### src/rtl/speech_pkg.sv
// Shared definitions for the speech sequencer: word codes, flash address
// table and sequencer state encoding.
package speech_pkg;

    localparam int NUM_WORDS = 32'd18;

    localparam logic [4:0] W_ZERO  = 5'd0,  W_ONE    = 5'd1,  W_TWO    = 5'd2,  W_THREE  = 5'd3;
    localparam logic [4:0] W_FOUR  = 5'd4,  W_FIVE   = 5'd5,  W_SIX    = 5'd6,  W_SEVEN  = 5'd7;
    localparam logic [4:0] W_EIGHT = 5'd8,  W_NINE   = 5'd9,  W_PLUS   = 5'd10, W_MINUS  = 5'd11;
    localparam logic [4:0] W_TIMES = 5'd12, W_DIVIDE = 5'd13, W_EQUALS = 5'd14, W_POINT  = 5'd15;
    localparam logic [4:0] W_NEGATIVE = 5'd16, W_ERROR = 5'd17;

    // Each word occupies an 8 KiB slot in flash, starting at 0x004000.
    localparam logic [23:0] WORD_START [NUM_WORDS] = '{
        24'h004000, 24'h006000, 24'h008000, 24'h00A000, 24'h00C000, 24'h00E000,
        24'h010000, 24'h012000, 24'h014000, 24'h016000, 24'h018000, 24'h01A000,
        24'h01C000, 24'h01E000, 24'h020000, 24'h022000, 24'h024000, 24'h026000
    };

    localparam logic [23:0] WORD_END [NUM_WORDS] = '{
        24'h005FFF, 24'h007FFF, 24'h009FFF, 24'h00BFFF, 24'h00DFFF, 24'h00FFFF,
        24'h011FFF, 24'h013FFF, 24'h015FFF, 24'h017FFF, 24'h019FFF, 24'h01BFFF,
        24'h01DFFF, 24'h01FFFF, 24'h021FFF, 24'h023FFF, 24'h025FFF, 24'h027FFF
    };

    typedef enum logic [1:0] {
        S_IDLE  = 2'd0,
        S_START = 2'd1,
        S_PLAY  = 2'd2,
        S_GAP   = 2'd3
    } seq_state_e;

endpackage

### src/rtl/word_fifo.sv
// Circular word-code queue with registered count/full and a combinational
// head-of-queue output.
module word_fifo #(
    parameter int DEPTH = 8,
    parameter int WIDTH = 5
) (
    input  logic                     clk,
    input  logic                     reset,
    input  logic                     push,
    input  logic [WIDTH-1:0]         wdata,
    input  logic                     pop,
    input  logic                     flush,
    output logic                     full,
    output logic [$clog2(DEPTH):0]   count,
    output logic [WIDTH-1:0]         rdata
);

    localparam int PTR_W = $clog2(DEPTH);
    localparam logic [PTR_W-1:0] PTR_ONE  = PTR_W'(32'd1);
    localparam logic [PTR_W:0]   CNT_ONE  = (PTR_W + 1)'(32'd1);
    localparam logic [PTR_W:0]   CNT_FULL = (PTR_W + 1)'(DEPTH);

    logic [WIDTH-1:0] mem_r [DEPTH];
    logic [PTR_W-1:0] wr_ptr_r;
    logic [PTR_W-1:0] rd_ptr_r;
    logic [PTR_W:0]   count_r;
    logic [PTR_W:0]   count_nxt_s;
    logic             full_r;
    logic             push_ok_s;
    logic             pop_ok_s;

    // Qualify push/pop and compute the next occupancy; flush wins over both.
    always_comb begin
        push_ok_s = push && !full_r && !flush;
        pop_ok_s  = pop && (count_r != '0) && !flush;
        if (flush) begin
            count_nxt_s = '0;
        end else if (push_ok_s && !pop_ok_s) begin
            count_nxt_s = count_r + CNT_ONE;
        end else if (!push_ok_s && pop_ok_s) begin
            count_nxt_s = count_r - CNT_ONE;
        end else begin
            count_nxt_s = count_r;
        end
    end

    // Pointer, occupancy and full-flag registers.
    always_ff @(posedge clk or posedge reset) begin
        if (reset) begin
            wr_ptr_r <= '0;
            rd_ptr_r <= '0;
            count_r  <= '0;
            full_r   <= 1'b0;
        end else begin
            if (flush) begin
                wr_ptr_r <= '0;
                rd_ptr_r <= '0;
            end else begin
                if (push_ok_s) wr_ptr_r <= wr_ptr_r + PTR_ONE;
                if (pop_ok_s)  rd_ptr_r <= rd_ptr_r + PTR_ONE;
            end
            count_r <= count_nxt_s;
            full_r  <= (count_nxt_s == CNT_FULL);
        end
    end

    // Storage array, cleared on reset so the head never presents stale data.
    always_ff @(posedge clk or posedge reset) begin
        if (reset) begin
            for (int i = 0; i < DEPTH; i++) mem_r[i] <= '0;
        end else if (push_ok_s) begin
            mem_r[wr_ptr_r] <= wdata;
        end
    end

    assign rdata = mem_r[rd_ptr_r];
    assign count = count_r;
    assign full  = full_r;

endmodule

### src/rtl/speech_sequencer.sv
// Plays queued word codes back-to-back through the audio controller with a
// fixed silence gap between words.
module speech_sequencer
    import speech_pkg::*;
#(
    parameter int FIFO_DEPTH = 8,
    parameter int WORD_W     = 5,
    parameter int GAP_CYCLES = 50000
) (
    input  logic                          clk,
    input  logic                          reset,
    input  logic                          push,
    input  logic [WORD_W-1:0]             word,
    input  logic                          flush,
    output logic                          full,
    output logic [$clog2(FIFO_DEPTH):0]   count,
    output logic                          busy,
    output logic [23:0]                   start_address,
    output logic [23:0]                   end_address,
    output logic                          play_start,
    input  logic                          play_finish
);

    localparam int GAP_W = (GAP_CYCLES > 1) ? $clog2(GAP_CYCLES) : 1;
    localparam logic [GAP_W-1:0] GAP_LAST = GAP_W'((GAP_CYCLES > 0) ? GAP_CYCLES - 1 : 0);
    localparam logic [GAP_W-1:0] GAP_ONE  = GAP_W'(32'd1);

    seq_state_e                     state_r;
    seq_state_e                     next_state_s;
    logic [WORD_W-1:0]              head_s;
    logic [$clog2(FIFO_DEPTH):0]    fifo_count_s;
    logic                           pop_s;
    logic                           load_s;
    logic                           code_valid_s;
    logic [GAP_W-1:0]               gap_cnt_r;
    logic [23:0]                    start_address_r;
    logic [23:0]                    end_address_r;
    logic                           play_start_r;

    word_fifo #(
        .DEPTH (FIFO_DEPTH),
        .WIDTH (WORD_W)
    ) u_word_fifo (
        .clk   (clk),
        .reset (reset),
        .push  (push),
        .wdata (word),
        .pop   (pop_s),
        .flush (flush),
        .full  (full),
        .count (fifo_count_s),
        .rdata (head_s)
    );

    assign code_valid_s = (32'(head_s) < NUM_WORDS);

    // Next-state logic; invalid codes are popped and dropped without playback.
    always_comb begin
        next_state_s = state_r;
        pop_s        = 1'b0;
        load_s       = 1'b0;
        case (state_r)
            S_IDLE: begin
                if ((fifo_count_s != '0) && !flush) begin
                    pop_s = 1'b1;
                    if (code_valid_s) begin
                        load_s       = 1'b1;
                        next_state_s = S_START;
                    end else begin
                        next_state_s = S_IDLE;
                    end
                end else begin
                    next_state_s = S_IDLE;
                end
            end
            S_START: begin
                if (!play_finish) next_state_s = S_PLAY;
                else              next_state_s = S_START;
            end
            S_PLAY: begin
                if (play_finish) next_state_s = (GAP_CYCLES == 0) ? S_IDLE : S_GAP;
                else             next_state_s = S_PLAY;
            end
            S_GAP: begin
                if (gap_cnt_r == GAP_LAST) next_state_s = S_IDLE;
                else                       next_state_s = S_GAP;
            end
            default: next_state_s = S_IDLE;
        endcase
    end

    // State register and start strobe, registered from the next state.
    always_ff @(posedge clk or posedge reset) begin
        if (reset) begin
            state_r      <= S_IDLE;
            play_start_r <= 1'b0;
        end else begin
            state_r      <= next_state_s;
            play_start_r <= (next_state_s == S_START);
        end
    end

    // Gap counter runs only while in GAP and restarts from zero otherwise.
    always_ff @(posedge clk or posedge reset) begin
        if (reset) begin
            gap_cnt_r <= '0;
        end else if ((state_r == S_GAP) && (gap_cnt_r != GAP_LAST)) begin
            gap_cnt_r <= gap_cnt_r + GAP_ONE;
        end else begin
            gap_cnt_r <= '0;
        end
    end

    // Address registers hold from the START entry until the next valid pop.
    always_ff @(posedge clk or posedge reset) begin
        if (reset) begin
            start_address_r <= 24'h000000;
            end_address_r   <= 24'h000000;
        end else if (load_s) begin
            start_address_r <= WORD_START[head_s];
            end_address_r   <= WORD_END[head_s];
        end
    end

    assign start_address = start_address_r;
    assign end_address   = end_address_r;
    assign play_start    = play_start_r;
    assign count         = fifo_count_s;
    assign busy          = (state_r != S_IDLE) || (fifo_count_s != '0);

endmodule

### config.mk
export PLATFORM = ihp-sg13g2
export DESIGN_NAME = speech_sequencer
export DESIGN_NICKNAME = d
export VERILOG_FILES = /design/src/rtl/speech_pkg.sv /design/src/rtl/word_fifo.sv /design/src/rtl/speech_sequencer.sv
export SDC_FILE = /design/constraint.sdc
export NUM_CORES = 1
export LEC_CHECK = 0
export BUFFER_PORTS_ARGS = -buffer_cell sg13g2_buf_2
export CAP_MARGIN = 20
export CORE_MARGIN = 20
export CORE_UTILIZATION = 63
export CTS_BUF_LIST = sg13g2_buf_2 sg13g2_buf_4 sg13g2_buf_8
export DETAILED_ROUTE_END_ITERATION = 16
export GPL_ROUTABILITY_DRIVEN = 1
export PLACE_DENSITY = 0.9
export SYNTH_ARGS = -nofsm -noshare
export SYNTH_HDL_FRONTEND = slang
export SYNTH_SLANG_ARGS = --single-unit
### constraint.sdc
create_clock -name clk -period 3.1 [get_ports clk]
set_input_delay 0.155 -clock clk [delete_from_list [all_inputs] [get_ports clk]]
set_output_delay 0.155 -clock clk [all_outputs]
set_load 0.02 [all_outputs]
==> flow_metrics.env <==
export IMPL_drc=0
export IMPL_cts_hold_buffers_added=1
export IMPL_grt_busiest_layer="Metal2"
export IMPL_place_ws_ns=1.45
export IMPL_post_route_period_util_pct=53.8
export IMPL_wire_per_inst_um=28.6
export IMPL_placed_area_um2=7220
export IMPL_use_metal3_pct=12.2
export IMPL_cts_made_buffers=17
export IMPL_synthMuxAreaShare_pct=17.7
export IMPL_clock_sinks=76
export IMPL_cts_tree="done"
export IMPL_die_width_um=146
export IMPL_drv_fanout=1
export IMPL_cts_root_buf="buf_4"
export IMPL_hp_class="primary input to register"
export IMPL_antenna_found_initial=0
export IMPL_grt_max_degree=17
export IMPL_synthSimpleGateAreaFrac_pct=14.0
export IMPL_crit_type="register to register"
export IMPL_cts_buffer_depth=2
export IMPL_relSlewSlack_pct=79.1
export IMPL_arrival_ns=1.88
export IMPL_ys_types=34
export IMPL_yosys_register_bits=76
export IMPL_use_metal2_pct=18.8
export IMPL_grtUsageTotal_pct=7.58
export IMPL_synth_comb_area_leader="multiplexers"
export IMPL_synth_cells=352
export IMPL_worst_slack_ns=1.43
export IMPL_taps=0
export IMPL_synth_compound_area_share_pct=2.71
export IMPL_path_max_fanout=8
export IMPL_metal2_length_um=5770
export IMPL_design_area_um2=7650
export IMPL_cts_max_level=4
export IMPL_maxCapViolCount=0
export IMPL_end_kind="register"
export IMPL_grt_pass1_wl_um=18300
export IMPL_first_pass_iters=4
export IMPL_rsz0062_at_grt="no"
export IMPL_io_pins=65
export IMPL_diodes=0
export IMPL_cts_resized=0
export IMPL_seq_area_frac_synth_pct=52.4
export IMPL_netlist_area_um2=7110
export IMPL_setup_tns_final_ns=0
export IMPL_p_per_area_nw_per_um2=309
export IMPL_cp_start_kind="register"
export IMPL_core_area_um2=10800
export IMPL_first_iter_violations=187
export IMPL_drive_gt1_share_pct=18.8
export IMPL_first_global_vias=2709
export IMPL_setup_violations=0
export IMPL_rows=27
export IMPL_slew_viol_final=0
export IMPL_layout_nets=408
export IMPL_ir_worst_vdd_mv=1.74
export IMPL_cts_setup_buffers=0
export IMPL_wl_metal3_um=5270
export IMPL_synthXorXnorAreaFrac_pct=4.70
export IMPL_syn_avg_cell_area_um2=20.2
export IMPL_initial_core_util_pct=65.9
export IMPL_status="finished, violations left"
export IMPL_vias_per_cell=6.46
export IMPL_ant_nets=0
export IMPL_max_slew_worst_pin_slew_ns=0.524
export IMPL_dieArea_um2=21400
export IMPL_wl_um=11400
export IMPL_fin_util_pct=71.0
export IMPL_grt_overflow=0
export IMPL_failed_checks="fanout limit"
export IMPL_via_count=2585
export IMPL_syn_to_final_growth_pct=7.71
export IMPL_fin_total_pwr_mw=2.37
export IMPL_grt_metal4_usage_pct=0.194
export IMPL_hold_viol=0
export IMPL_clk_pin_slew_worst_paths_ns=0.03
export IMPL_skew_ns=0.00337
export IMPL_die_h_um=146
export IMPL_cp_required_ns=3.31
export IMPL_yosysWarnings=1
export IMPL_dp_hpwl_um=8680
export IMPL_p_leak_nw=250
export IMPL_fmax_mhz=599
export IMPL_place_congestion=0.568
export IMPL_port_buffer_count=39
export IMPL_clk_latency_ns=0.33
export IMPL_period_needed_ns=1.67
export IMPL_dr_wl_metal4_um=364
cells in the mapped netlist, drive strengths merged:
master | n | area share [%]
a21o | 1 | 0.18
a21oi | 8 | 1.0
a221oi | 1 | 0.20
a22oi | 1 | 0.15
and2 | 4 | 0.51
and4 | 1 | 0.20
buf | 56 | 7.7
dfrbpq | 76 | 52
inv | 9 | 0.69
mux2 | 52 | 13
mux4 | 8 | 4.3
nand2 | 15 | 1.5
nand2b | 5 | 0.64
nand3 | 12 | 1.5
nand4 | 5 | 0.77
nor2 | 40 | 4.3
nor2b | 3 | 0.43
nor3 | 11 | 1.7
nor4 | 7 | 1.7
o21ai | 9 | 1.1
or2 | 2 | 0.28
or4 | 2 | 0.41
tielo | 1 | 0.10
xnor2 | 8 | 1.6
xor2 | 15 | 3.1
per-layer routing:
metal / share of wire (%) / vias up
Metal1: - / 1306
Metal2: 50 / 1219
Metal3: 46 / 57
Metal4: 3.2 / 3
Metal5: 0.19 / -
cell usage in the layout, fill, tap and decap left out, types with 2 or more instances in the layout:
cell,Yosys,final
or4_1,2,2
nand2b_1,5,5
inv_1,9,13
nor3_1,8,8
mux2_1,47,47
mux2_2,5,5
buf_8,4,16
nand4_1,5,5
nor4_1,3,3
buf_2,1,40
buf_1,49,18
nor3_2,3,3
nand2_1,15,15
nor2_2,4,4
nand3_1,12,12
xor2_1,15,15
a21oi_1,8,8
nor4_2,4,4
dfrbpq_1,76,76
xnor2_1,8,8
o21ai_1,9,9
nor2_1,36,36
tielo,1,25
and2_1,4,4
nor2b_1,2,2
mux4_1,8,8
state kept, by name (all words and copies together), names as in the netlist:
| register | cells |
|---|---|
| u_word_fifo.mem_r | 40 |
| gap_cnt_r | 16 |
| start_address | 4 |
| u_word_fifo.count | 4 |
| u_word_fifo.rd_ptr_r | 3 |
| u_word_fifo.wr_ptr_r | 3 |
| end_address | 2 |
| state_r | 2 |
| play_start | 1 |
| u_word_fifo.full | 1 |
cells by family after synthesis:
kind of cell / Yosys count
AOI/OAI and AO/OA: 20
xor gates and xnor gates: 23
buffers and inverters: 65
DFF: 76
muxes: 60
other: 1
and+or+nand+nor: 107
worst max-delay path, stage by stage, from the launching register on:
cell      delay (ns)
dfrbpq_1        0.31
buf_1           0.29
mux2_2          0.24
mux4_1          0.26
nor4_2          0.21
nor2_2          0.10
mux2_1          0.14
worst paths after layout:
| check | from | to | slack [ns] | cells after the start |
|---|---|---|---|---|
| max | u_word_fifo.rd_ptr_r[0]$_DFFE_PP0P_ | start_address[13]$_DFFE_PP0P_ | 1.43 | 6 |
| min | word[4] | u_word_fifo.mem_r[9]$_DFFE_PP0P_ | 0.07 | 2 |
| max reg2reg | u_word_fifo.rd_ptr_r[0]$_DFFE_PP0P_ | start_address[13]$_DFFE_PP0P_ | 1.43 | 6 |
| min reg2reg | gap_cnt_r[0]$_DFF_PP0_ | gap_cnt_r[0]$_DFF_PP0_ | 0.31 | 1 |
| max in group asynchronous | reset | u_word_fifo.mem_r[7]$_DFFE_PP0P_ | 2.04 | 6 |
| min in group asynchronous | reset | gap_cnt_r[5]$_DFF_PP0_ | 0.18 | 2 |
layout make-up:
| class | instances | area (µm²) |
|---|---|---|
| tie cells | 25 | 181 |
| clock buffers | 17 | 392 |
| clock inverters | 4 | 21.8 |
| fillers | 443 | 3120 |
| flip-flops and latches | 76 | 3720 |
| repair buffers | 59 | 510 |
| multi-input cells | 210 | 2780 |
| inverters | 9 | 49.0 |
report_power, final:
group | internal, mW | switching, mW
registers | 1.48 | 0.0541
clock network | 0.392 | 0.242
logic | 0.103 | 0.0978
metrics by stage:
step,std cells,hold WS [ns]
3_5_place_dp,378,0.308
4_1_cts,400,0.0563
2_1_floorplan,376,0.237
6_report,400,0.0746
3_3_place_gp,378,0.293
5_1_grt,400,0.0552
Power figures use the tool's default switching activity.
